## config.mk

```make
export PLATFORM = ihp-sg13g2
export DESIGN_NAME = uart_tx
export DESIGN_NICKNAME = d
export VERILOG_FILES = /design/src/rtl/uart_tx.sv
export SDC_FILE = /design/constraint.sdc
export NUM_CORES = 1
export LEC_CHECK = 0
export BUFFER_PORTS_ARGS = -buffer_cell sg13g2_buf_1
export CORE_UTILIZATION = 45
export CTS_CLUSTER_DIAMETER = 150
export DETAILED_ROUTE_END_ITERATION = 16
export PLACE_DENSITY = 0.67
export SLEW_MARGIN = 40
export SYNTH_ARGS = -nofsm -noshare
export SYNTH_HDL_FRONTEND = slang
export SYNTH_SLANG_ARGS = --single-unit
```

## constraint.sdc

```tcl
create_clock -name CLK50MHZ -period 1.4 [get_ports CLK50MHZ]
set_input_delay 0.28 -clock CLK50MHZ [delete_from_list [all_inputs] [get_ports CLK50MHZ]]
set_output_delay 0.28 -clock CLK50MHZ [all_outputs]
set_load 0.01 [all_outputs]
```

## src/rtl/uart_tx.sv

```systemverilog
// UART transmitter: byte FIFO, 16x oversampled framing with configurable data/stop/parity.
// Optional line-break generation is compiled in with `define UART_TX_BREAK_EN.
//
// state   | meaning
// --------+--------------------------------------------------
// IDLE    | line idle (or break), waiting for enable + data
// START   | start bit, TxD = 0
// DATA    | data bits LSB first, 7 or 8 bits
// PARITY  | parity bit, odd or even
// STOP    | stop bit(s), TxD = 1, one or two bit times
module uart_tx #(
    parameter int FIFO_DEPTH = 4,
    parameter int OS_RATE    = 16
) (
    input  logic       CLK50MHZ,
    input  logic       rst,
    input  logic       Baud_tick,
    input  logic       tx_enable,
    input  logic       D_num,
    input  logic       S_num,
    input  logic [1:0] Par,
    input  logic [7:0] in_data,
    input  logic       n_WR,
    input  logic       Clr_EF,
`ifdef UART_TX_BREAK_EN
    input  logic       Send_Brk,
`endif
    output logic       TxD,
    output logic       Tx_RDY,
    output logic       Tx_EMPTY,
    output logic       OV_Fg,
    output logic       n_INT
);

    localparam int AW = $clog2(FIFO_DEPTH);
    localparam int CW = AW + 1;
    localparam logic [3:0] TICK_LAST = 4'(OS_RATE - 1);

    typedef enum logic [2:0] {
        S_IDLE   = 3'd0,
        S_START  = 3'd1,
        S_DATA   = 3'd2,
        S_PARITY = 3'd3,
        S_STOP   = 3'd4
    } state_t;

    state_t        state_q, state_d;
    logic          baud_q, tick_q;
    logic          nwr_q;
    logic [7:0]    mem_q [FIFO_DEPTH];
    logic [AW-1:0] wr_ptr_q, wr_ptr_d;
    logic [AW-1:0] rd_ptr_q, rd_ptr_d;
    logic [CW-1:0] cnt_q, cnt_d;
    logic [3:0]    tick_cnt_q, tick_cnt_d;
    logic [2:0]    bit_cnt_q, bit_cnt_d;
    logic [7:0]    shift_q, shift_d;
    logic          d8_q, d8_d;
    logic          s2_q, s2_d;
    logic          par_en_q, par_en_d;
    logic          par_bit_q, par_bit_d;
    logic          txd_q, txd_d;
    logic          rdy_q, rdy_d;
    logic          empty_q, empty_d;
    logic          ov_q, ov_d;

    logic          wr_fire, push, pop, ov_set;
    logic          fifo_full, fifo_empty;
    logic          bit_end;
    logic [2:0]    last_data, last_stop;
    logic [7:0]    head_data;
    logic          brk_block, idle_txd;

    assign wr_fire    = ~n_WR & nwr_q;
    assign fifo_full  = (cnt_q == CW'(FIFO_DEPTH));
    assign fifo_empty = (cnt_q == '0);
    assign bit_end    = tick_q && (tick_cnt_q == TICK_LAST);
    assign last_data  = d8_q ? 3'd7 : 3'd6;
    assign last_stop  = s2_q ? 3'd1 : 3'd0;
    assign head_data  = D_num ? mem_q[rd_ptr_q] : {1'b0, mem_q[rd_ptr_q][6:0]};

`ifdef UART_TX_BREAK_EN
    logic       brk_pend_q, brk_pend_d;
    logic [3:0] brk_cnt_q, brk_cnt_d;

    assign brk_block = Send_Brk | brk_pend_q;
    assign idle_txd  = ~Send_Brk;

    // After a break the line must show a full bit time of mark before the next start.
    always_comb begin
        brk_pend_d = brk_pend_q;
        brk_cnt_d  = brk_cnt_q;
        if (Send_Brk) begin
            brk_cnt_d = '0;
            if (state_q == S_IDLE) begin
                brk_pend_d = 1'b1;
            end
        end else if (brk_pend_q && tick_q) begin
            if (brk_cnt_q == TICK_LAST) begin
                brk_pend_d = 1'b0;
                brk_cnt_d  = '0;
            end else begin
                brk_cnt_d = brk_cnt_q + 4'd1;
            end
        end
    end

    always_ff @(posedge CLK50MHZ or negedge rst) begin
        if (!rst) begin
            brk_pend_q <= 1'b0;
            brk_cnt_q  <= '0;
        end else begin
            brk_pend_q <= brk_pend_d;
            brk_cnt_q  <= brk_cnt_d;
        end
    end
`else
    assign brk_block = 1'b0;
    assign idle_txd  = 1'b1;
`endif

    // State register and all other flops.
    always_ff @(posedge CLK50MHZ or negedge rst) begin
        if (!rst) begin
            state_q    <= S_IDLE;
            baud_q     <= 1'b0;
            tick_q     <= 1'b0;
            nwr_q      <= 1'b1;
            for (int i = 0; i < FIFO_DEPTH; i++) begin
                mem_q[i] <= '0;
            end
            wr_ptr_q   <= '0;
            rd_ptr_q   <= '0;
            cnt_q      <= '0;
            tick_cnt_q <= '0;
            bit_cnt_q  <= '0;
            shift_q    <= '0;
            d8_q       <= 1'b0;
            s2_q       <= 1'b0;
            par_en_q   <= 1'b0;
            par_bit_q  <= 1'b0;
            txd_q      <= 1'b1;
            rdy_q      <= 1'b1;
            empty_q    <= 1'b1;
            ov_q       <= 1'b0;
        end else begin
            state_q    <= state_d;
            baud_q     <= Baud_tick;
            tick_q     <= Baud_tick & ~baud_q;
            nwr_q      <= n_WR;
            if (push) begin
                mem_q[wr_ptr_q] <= in_data;
            end
            wr_ptr_q   <= wr_ptr_d;
            rd_ptr_q   <= rd_ptr_d;
            cnt_q      <= cnt_d;
            tick_cnt_q <= tick_cnt_d;
            bit_cnt_q  <= bit_cnt_d;
            shift_q    <= shift_d;
            d8_q       <= d8_d;
            s2_q       <= s2_d;
            par_en_q   <= par_en_d;
            par_bit_q  <= par_bit_d;
            txd_q      <= txd_d;
            rdy_q      <= rdy_d;
            empty_q    <= empty_d;
            ov_q       <= ov_d;
        end
    end

    // Next-state and frame datapath.
    always_comb begin
        state_d    = state_q;
        tick_cnt_d = tick_cnt_q;
        bit_cnt_d  = bit_cnt_q;
        shift_d    = shift_q;
        d8_d       = d8_q;
        s2_d       = s2_q;
        par_en_d   = par_en_q;
        par_bit_d  = par_bit_q;
        pop        = 1'b0;

        if (state_q != S_IDLE && tick_q) begin
            tick_cnt_d = bit_end ? 4'd0 : tick_cnt_q + 4'd1;
        end

        unique case (state_q)
            S_IDLE: begin
                tick_cnt_d = '0;
                bit_cnt_d  = '0;
                if (tx_enable && !fifo_empty && !brk_block) begin
                    state_d   = S_START;
                    pop       = 1'b1;
                    shift_d   = head_data;
                    d8_d      = D_num;
                    s2_d      = S_num;
                    par_en_d  = ^Par;
                    par_bit_d = (^head_data) ^ (Par == 2'b01);
                end
            end
            S_START: begin
                if (bit_end) begin
                    state_d = S_DATA;
                end
            end
            S_DATA: begin
                if (bit_end) begin
                    shift_d = {1'b0, shift_q[7:1]};
                    if (bit_cnt_q == last_data) begin
                        bit_cnt_d = '0;
                        state_d   = par_en_q ? S_PARITY : S_STOP;
                    end else begin
                        bit_cnt_d = bit_cnt_q + 3'd1;
                    end
                end
            end
            S_PARITY: begin
                if (bit_end) begin
                    state_d = S_STOP;
                end
            end
            S_STOP: begin
                if (bit_end) begin
                    if (bit_cnt_q == last_stop) begin
                        bit_cnt_d = '0;
                        state_d   = S_IDLE;
                    end else begin
                        bit_cnt_d = bit_cnt_q + 3'd1;
                    end
                end
            end
            default: state_d = S_IDLE;
        endcase
    end

    // A write colliding with a pop on a full FIFO still fits.
    always_comb begin
        push     = wr_fire && (!fifo_full || pop);
        ov_set   = wr_fire && fifo_full && !pop;
        wr_ptr_d = push ? wr_ptr_q + AW'(1) : wr_ptr_q;
        rd_ptr_d = pop ? rd_ptr_q + AW'(1) : rd_ptr_q;
        cnt_d    = cnt_q + CW'(push) - CW'(pop);
        if (ov_set) begin
            ov_d = 1'b1;
        end else if (Clr_EF) begin
            ov_d = 1'b0;
        end else begin
            ov_d = ov_q;
        end
    end

    // Outputs, registered from the next state so TxD tracks state transitions.
    always_comb begin
        txd_d = 1'b1;
        unique case (state_d)
            S_IDLE:   txd_d = idle_txd;
            S_START:  txd_d = 1'b0;
            S_DATA:   txd_d = shift_d[0];
            S_PARITY: txd_d = par_bit_d;
            S_STOP:   txd_d = 1'b1;
            default:  txd_d = 1'b1;
        endcase
        rdy_d   = (cnt_d != CW'(FIFO_DEPTH));
        empty_d = (cnt_d == '0) && (state_d == S_IDLE);
    end

    assign TxD      = txd_q;
    assign Tx_RDY   = rdy_q;
    assign Tx_EMPTY = empty_q;
    assign OV_Fg    = ov_q;
    assign n_INT    = ~(ov_q | empty_q);

endmodule

```

* Yosys cells after proc, flatten, opt, wreduce, memory -nomap -nowiden *
Cells that the tools add are included.
W data, S select, Z words.

cells by class
  eq/ne operators = 16
  multiplexer cells = 36
  bitwise operators = 9
  $lt $le $gt $ge = 3
  $add $sub $neg = 6
  reductions and logical operators = 26

operator list
  kind                   count
  $mux W8                6
  $mux W3                12
  $bwmux W32             1
  $bmux W8 S2            1
  $demux W8 S2           1
  $pmux W8 S2            1
  $pmux W3 S5            1
  $eq A3 B2 Y1 const B   4
  $logic_not A3 Y1       4
  $mux W4                3
  $pmux W3 S3            1
  $logic_and A1 B1 Y1    8
  $mux W1                8
  $reduce_xor A8 Y1      1
  $eq A3 B1 Y1 const B   2
  $eq A3 B3 Y1 const B   2
  $ge A3 B3 Y1 const B   2
  $ne A2 B2 Y1 const B   3
  $not A2 Y3             2
  $reduce_and A3 Y1      2
  $reduce_bool A2 Y1     3
  $reduce_bool A3 Y1     2
  $add A2 B1 Y2 const B  2
  $add A4 B1 Y4 const B  1
  other kinds (18)       23

storage, ports and cells
  bits in registers = 68
  output and inout bits = 5

* Depth between registers and ports, before layout *
Gate-level depths: netlist (run 1).

  depth after elaboration = 11
  mapped depth = 8
  depth with buffers taken out = 6

* Worst setup path before layout (run 1) *
OpenSTA, ideal clock, no wires.

  kind = register -> register
  from = register state_q[2]
  to = register mem_q[24] (netlist name)
  data arrival time = 1.095 ns
  setup slack = 0.183 ns
  required time = 1.278 ns
  clock period less this slack = 1.217 ns
  stages on the path, launching flop included = 7
  cell sequence = dfrbpq_1 > nor3_2 > nand2_2 > a21oi_2 > nand2b_2 > nor2_2 > mux2_1

on the way
  cells in the longest elaborated chain, start to end = 4

ends and longest elaborated chain
  item                             line  RTL
  from (decl)                      47    state_t state_q, state_d;
  from (signal assigned)           146   state_q <= state_d;
  $logic_not A3 Y1                 186   unique case (state_q)
  $mux W1                          186
  $logic_or A1 B1 Y1               237   push = wr_fire && (!fifo_full || pop);
  $logic_and A1 B1 Y1              237
  to (signal, indexed assignment)  151   mem_q[wr_ptr_q] <= in_data;
  to (decl)                        50    logic [7:0] mem_q [FIFO_DEPTH];

Every way passes these cells.
A chain may end at the register's enable or synchronous reset.

* Worst setup path after layout (run 1) *
  from = register state_q[1]
  to = register mem_q[4] (netlist name)

The elaborated chain is that of the path after synthesis.

==> key figures, run 1 <==
Status
  • Status: finished, violations left
  • Failing checks: fanout limit

Setup path
  • CP required: 1610 ps
  • Top Family by Delay on Critical Path: simple AND/OR/NAND/NOR gates
  • Setup crit end kind: flop
  • Startpoint Class: flop
  • WS Path Type: flop to flop
  • Peak fanout along the critical path: 8
  • Crit path buf inv count: 0
  • CP cell instances: nor3_2, nand2_2, a21oi_2, nand3_1, mux2_1
  • Peak per-stage delay on the critical path: 420 ps
  • Crit path DAT: 1490 ps
  • Max stage delay cell, worst path: nand3_1

Synth
  • Syn_nets: 295
  • Post-Syn Area: 0.005917 sq mm
  • Synth warn: 1
  • Post-synthesis sequential area ratio: 0.5631
  • Synth Instances: 277
  • Register bit count reported by yosys: 68
  • Library cells used by synthesis: 34
  • Post-Syn Area per Cell: 21.36 sq um

STA
  • Final setup fails: 0
  • Setup WS post-layout: 115.8 ps
  • Worst-Margin Slew: 499.7 ps
  • Fin. Hold Viols: 0
  • Worst Clk Skew: 3.983 ps
  • RSZ-0062 raised after global routing: false
  • Total Neg Setup Slack: 0 ps
  • Final Cycle Share: 0.9173
  • Final Critical Period: 1284 ps
  • Max-fanout violation count: 1
  • Relative slew margins: 0.8007
  • Fmax: 778.7 MHz
  • Slew Limit Fails: 0

Final layout
  • Non-Filler Instances: 351
  • Share of cells above drive strength 1: 0.09972
  • Diodes inserted: 0
  • Area Overhead vs Synth: 12.94%
  • Final nets: 359

Floorplanning
  • DIE HEIGHT: 149.7 microns
  • Die Area: 0.02240 sq mm
  • Core area: 0.01252 sq mm
  • Die X: 149.7 microns
  • Number of cell rows: 29
  • Initial Util: 0.4725
  • Num tapcells: 0
  • Io pins: 23

Global routing
  • Metal3 GRT Util: 0.09307
  • Vias in the first global route: 2356
  • Initial antenna violation count: 0
  • Total global routing overflow: 0
  • Metal2 Use GR: 0.1466
  • Metal4 usage: 0
  • First-pass GRT wire length: 14630 microns
  • GRT Overall Usage: 0.05846
  • GR peak layer: Metal2
  • Largest net degree at the start of global routing: 17

Pwr
  • P per Cell Area: 1105 mW/mm^2
  • Worst IR Drop VDD: 10750 uV
  • Pwr Total: 7.383 mW
  • Pleak: 404.1 nW

Detailed routing
  • First-pass DRT Iterations: 4
  • DR vias: 2182
  • Drt total wl: 8880 microns
  • DRC viols: 0
  • Drt wl/cell: 25.30 microns
  • Detailed Route Iter0 Violations: 89
  • Drt via density: 6.217
  • Final ANT Viol Nets: 0

Placed design
  • # port buffers: 22
  • Cell total after placement: 320
  • Final HPWL DP: 6605 microns
  • Routability Congestion: 0.4646
  • Pre-CTS WS: 28.14 ps

CTS
  • Hold-fix buffers, CTS: 0
  • CTS Buffer Depth: 2
  • Inserted Clock Buffers: 17
  • Htree depth: 4
  • Clock-pin transition on the worst setup and hold timing paths: 30 ps
  • Clock sinks: 68
  • CTS tree: built
  • CTS root buf: buf_4
  • Clk Latency, worst-skew pair: 330 ps

Worst hold path
  • Type of the most critical hold path: input pin to flop

Flow run
  • Max Cap Viol: 0
-- stage by stage --
| stage | instance area, sq um | hold WS, ps | util |
|---|---|---|---|
| finish | 6682 | 45.65 | 0.5336 |
| CTS | 6666 | 34.00 | 0.5323 |
| detailed placement | 6209 | 228.8 | 0.4958 |
| global route | 6682 | 27.05 | 0.5336 |
| global placement | 6209 | 219.6 | 0.4958 |
| floorplan | 5917 | 214.4 | - |
-- where the power goes --
group	internal [mW]	switching, mW
clock	0.885	0.549
combinational	1.06	0.799
sequential	3.75	0.341
total	5.69	1.69
-- cell families (layout without fill, tap and decap cells) --
kind of cell / Yosys count / in the layout / share of synthesized area
xor gates and xnor gates: 22 / 22 / 0.05398
and+or+nand+nor: 88 / 88 / 0.1362
DFF: 68 / 68 / 0.5631
buffers and inverters: 24 / 98 / 0.03435
muxes: 43 / 43 / 0.1589
AOI/OAI and AO/OA: 32 / 32 / 0.05359
-- timing repair --
action | CTS | global route
gates resized for setup | 0 | 1
setup endpoints to repair | 0 | 9
setup buffers | 0 | 2
-- cells in the mapped netlist --
| library cell | n | area, sq um |
|---|---|---|
| a22oi_1 | 12 | 130.2 |
| or2_1 | 2 | 18.14 |
| a21oi_2 | 1 | 14.52 |
| nand2b_1 | 1 | 9.072 |
| nand2_2 | 2 | 21.77 |
| dfrbpq_1 | 68 | 3331 |
| nand2_1 | 25 | 181.4 |
| or4_1 | 1 | 14.52 |
| nor4_1 | 2 | 21.77 |
| nor2_2 | 2 | 21.77 |
| nor3_1 | 3 | 27.22 |
| nand4_1 | 4 | 43.55 |
| buf_1 | 6 | 43.55 |
| and2_1 | 2 | 18.14 |
| mux4_1 | 8 | 304.8 |
| nor2b_1 | 4 | 36.29 |
| and4_1 | 1 | 14.52 |
| buf_8 | 2 | 47.17 |
| nor2_1 | 13 | 94.35 |
| nand2b_2 | 1 | 14.52 |
| or2_2 | 1 | 10.89 |
| buf_2 | 2 | 18.14 |
| xnor2_1 | 12 | 174.2 |
| a21oi_1 | 7 | 63.50 |
| and3_1 | 3 | 38.10 |
| inv_1 | 12 | 65.32 |
| nor3_2 | 1 | 16.33 |
| xor2_1 | 10 | 145.2 |
| nand3_1 | 14 | 127.0 |
| nand3b_1 | 4 | 50.80 |
| or3_1 | 2 | 25.40 |
| mux2_1 | 35 | 635.0 |
| buf_4 | 2 | 29.03 |
| o21ai_1 | 12 | 108.9 |
-- final timing paths --
check                             to  cells after the start  startpoint  slack (ps)
max                         mem_q[4]                      5  state_q[1]         120
min                           baud_q                      1   Baud_tick          50
max reg2reg                 mem_q[4]                      5  state_q[1]         120
min reg2reg                   tick_q                      1      baud_q         230
max in group asynchronous  mem_q[15]                      3         rst         750
min in group asynchronous  mem_q[13]                      1         rst         220
-- registers in the layout, indices dropped and copies added (netlist names) --
signal	count
Tx_EMPTY	1
baud_q	1
rd_ptr_q	2
tick_cnt_q	4
TxD	1
tick_q	1
s2_q	1
shift_q	8
bit_cnt_q	3
d8_q	1
state_q	3
nwr_q	1
par_en_q	1
wr_ptr_q	2
OV_Fg	1
par_bit_q	1
Tx_RDY	1
mem_q	32
cnt_q	3
-- layout by cell type, fill, tap and decap left out, drive strengths merged --
cell    netlist  routed
and4          1       1
nor2b         4       4
mux4          8       8
or3           2       2
or2           3       3
nand3        14      14
xnor2        12      12
buf          12      74
nand3b        4       4
and3          3       3
o21ai        12      12
nand2        27      27
xor2         10      10
dfrbpq       68      68
or4           1       1
inv          12      24
mux2         35      35
nor2         15      15
nand2b        2       2
nor4          2       2
a21oi         8       8
a22oi        12      12
nand4         4       4
nor3          4       4
and2          2       2
-- final cells by class --
cell class	count	area, sq um
fill	682	5841
multi-input combinational	185	2384
clock buffer	17	391.9
inverter	12	65.32
timing repair buffer	57	444.5
clock inverter	12	65.32
sequential	68	3331
-- metal layers --
| layer | vias up | wire length (microns) | part of all wire |
|---|---|---|---|
| Metal1 | 1179 | - | - |
| Metal2 | 991 | 4913 | 0.55 |
| Metal3 | 12 | 3927 | 0.44 |
| Metal4 | 0 | 39 | 0.0044 |
| Metal5 | - | 0 | 0 |
Power figures use the tool's default switching activity.
==> run 2: changes to the inputs <==
--- a/config.mk
+++ b/config.mk
@@ -10,6 +10,7 @@
 export CTS_CLUSTER_DIAMETER = 150
 export DETAILED_ROUTE_END_ITERATION = 16
 export PLACE_DENSITY = 0.67
+export RECOVER_POWER = 50
 export SLEW_MARGIN = 40
 export SYNTH_ARGS = -nofsm -noshare
 export SYNTH_HDL_FRONTEND = slang
==> run 2 against run 1 <==
The flow still finishes with violations (fanout limit). Wire length down 0.14%. Register-to-register slack about the same. Via count shrank 0.14%. Combinational power about the same. Largest cell class unchanged.
==> key figures, run 2 (synthesized netlist as in run 1, its figures left out) <==
Status
  • Status: finished, violations left
  • Failing checks: fanout limit

STA
  • Total Neg Setup Slack: 0 ps
  • Slew Limit Fails: 0
  • Final Cycle Share: 0.9164
  • Worst-Margin Slew: 498.6 ps
  • Worst Clk Skew: 3.881 ps
  • RSZ-0062 raised after global routing: false
  • Max-fanout violation count: 1
  • Final Critical Period: 1283 ps
  • Final setup fails: 0
  • Fin. Hold Viols: 0
  • Relative slew margins: 0.8011
  • Fmax: 779.4 MHz
  • Hold slack final: 46.23 ps

Final layout
  • Final nets: 359
  • Final Instance Area: 0.006673 sq mm
  • Diodes inserted: 0
  • Largest register FFs: 32
  • Commonest non-fill, non-tap cells in the layout: dfrbpq_1, buf_1, mux2_1, nand2_1, inv_1
  • Area Overhead vs Synth: 12.79%
  • Non-Filler Instances: 351
  • Register bank with the most flops: mem_q
  • Filler Cell Count: 684
  • Most common cell after layout, fill and taps aside: dfrbpq_1
  • Top Registers: mem_q: 32 flops, shift_q: 8 flops, tick_cnt_q: 4 flops
  • Share of cells above drive strength 1: 0.08547

Floorplanning
  • Number of cell rows: 29
  • Io pins: 23
  • DIE HEIGHT: 149.7 microns
  • Initial Util: 0.4725
  • Die Area: 0.02240 sq mm
  • Die X: 149.7 microns
  • Num tapcells: 0
  • Core area: 0.01252 sq mm

Global routing
  • Metal3 GRT Util: 0.09307
  • Initial antenna violation count: 0
  • Vias in the first global route: 2356
  • GR peak layer: Metal2
  • First-pass GRT wire length: 14630 microns
  • Metal2 Use GR: 0.1466
  • Metal4 usage: 0
  • GRT Overall Usage: 0.05846
  • Total global routing overflow: 0
  • Largest net degree at the start of global routing: 17

Pwr
  • Worst IR Drop VDD: 10750 uV
  • P per Cell Area: 1106 mW/mm^2
  • Pleak: 404.2 nW

Setup path
  • WS Path Type: flop to flop
  • R2R cell count: 5
  • CP required: 1610 ps
  • Startpoint Class: flop
  • Setup crit end kind: flop
  • Crit Reg-Reg Startpoint: state_q[1]
  • Peak fanout along the critical path: 8
  • Crit path DAT: 1490 ps
  • R2R setup slack: 120 ps
  • Reg-to-reg endpoint: mem_q[4]

CTS
  • Inserted Clock Buffers: 17
  • Clk Latency, worst-skew pair: 330 ps
  • Htree depth: 4
  • CTS root buf: buf_4
  • Clock sinks: 68
  • CTS Buffer Depth: 2
  • Hold-fix buffers, CTS: 0
  • Clock-pin transition on the worst setup and hold timing paths: 30 ps
  • CTS tree: built

Worst hold path
  • Min-delay src: Baud_tick
  • Type of the most critical hold path: input pin to flop
  • Hold Crit Depth: 1
  • WHS Endpoint: baud_q

Detailed routing
  • First-pass DRT Iterations: 4
  • Detailed Route Iter0 Violations: 86
  • Final ANT Viol Nets: 0
  • Drt via density: 6.208
  • Drt wl/cell: 25.26 microns
  • DR vias: 2179
  • Drt total wl: 8868 microns
  • DRC viols: 0

Placed design
  • Cell total after placement: 320
  • Final HPWL DP: 6605 microns
  • DP Area: 0.006209 sq mm
  • Routability Congestion: 0.4646
  • # port buffers: 22

Flow run
  • Max Cap Viol: 0
-- run 2: worst max-delay path: stages (launching register included) --
cell	delay (ps)
dfrbpq_1	210
nor3_2	140
nand2_2	90
a21oi_2	70
nand3_1	420
mux2_1	230
-- run 2: area by class of cell --
type / count / area, sq um / area share
Sequential cell: 68 / 3331 / 0.4992
Multi-Input combinational cell: 185 / 2384 / 0.3573
Timing Repair Buffer: 57 / 435.5 / 0.06525
Clock buffer: 17 / 391.9 / 0.05873
Clock inverter: 12 / 65.32 / 0.009788
Inverter: 12 / 65.32 / 0.009788
-- run 2: timing repair --
item,4_1_cts,5_1_grt
setup endpoints to repair,0,9
resized for setup,0,1
setup buffers,0,2
-- run 2: per-layer routing --
metal / part of all wire / routed length [microns]
Metal2: 0.55 / 4913
Metal3: 0.44 / 3918
Metal4: 0.0041 / 36
Metal5: 0 / 0
-- run 2: worst max-delay path by stage --
stage	to	start	slack (ps)
after detailed placement	mem_q[22]	n_WR	30
after global placement	mem_q[5]	n_WR	50
after floorplan	mem_q[24]	state_q[2]	180
after global routing	shift_q[3]	cnt_q[2]	5
after CTS	mem_q[22]	cnt_q[1]	80
final	mem_q[4]	state_q[1]	120
-- run 2: per-stage QoR --
step	util	worst slack (ps)	total power, mW
6_report	0.5329	117.0	7.381
3_5_place_dp	0.4958	28.14	5.972
5_1_grt	0.5329	5.250	7.774
2_1_floorplan	-	183.4	5.539
3_3_place_gp	0.4958	52.51	5.923
4_1_cts	0.5323	75.76	7.429
-- run 2: report_power, final --
part	internal (mW)	total [mW]	switching (mW)
logic	1.05	1.85	0.799
registers	3.75	4.09	0.339
clock network	0.885	1.43	0.549
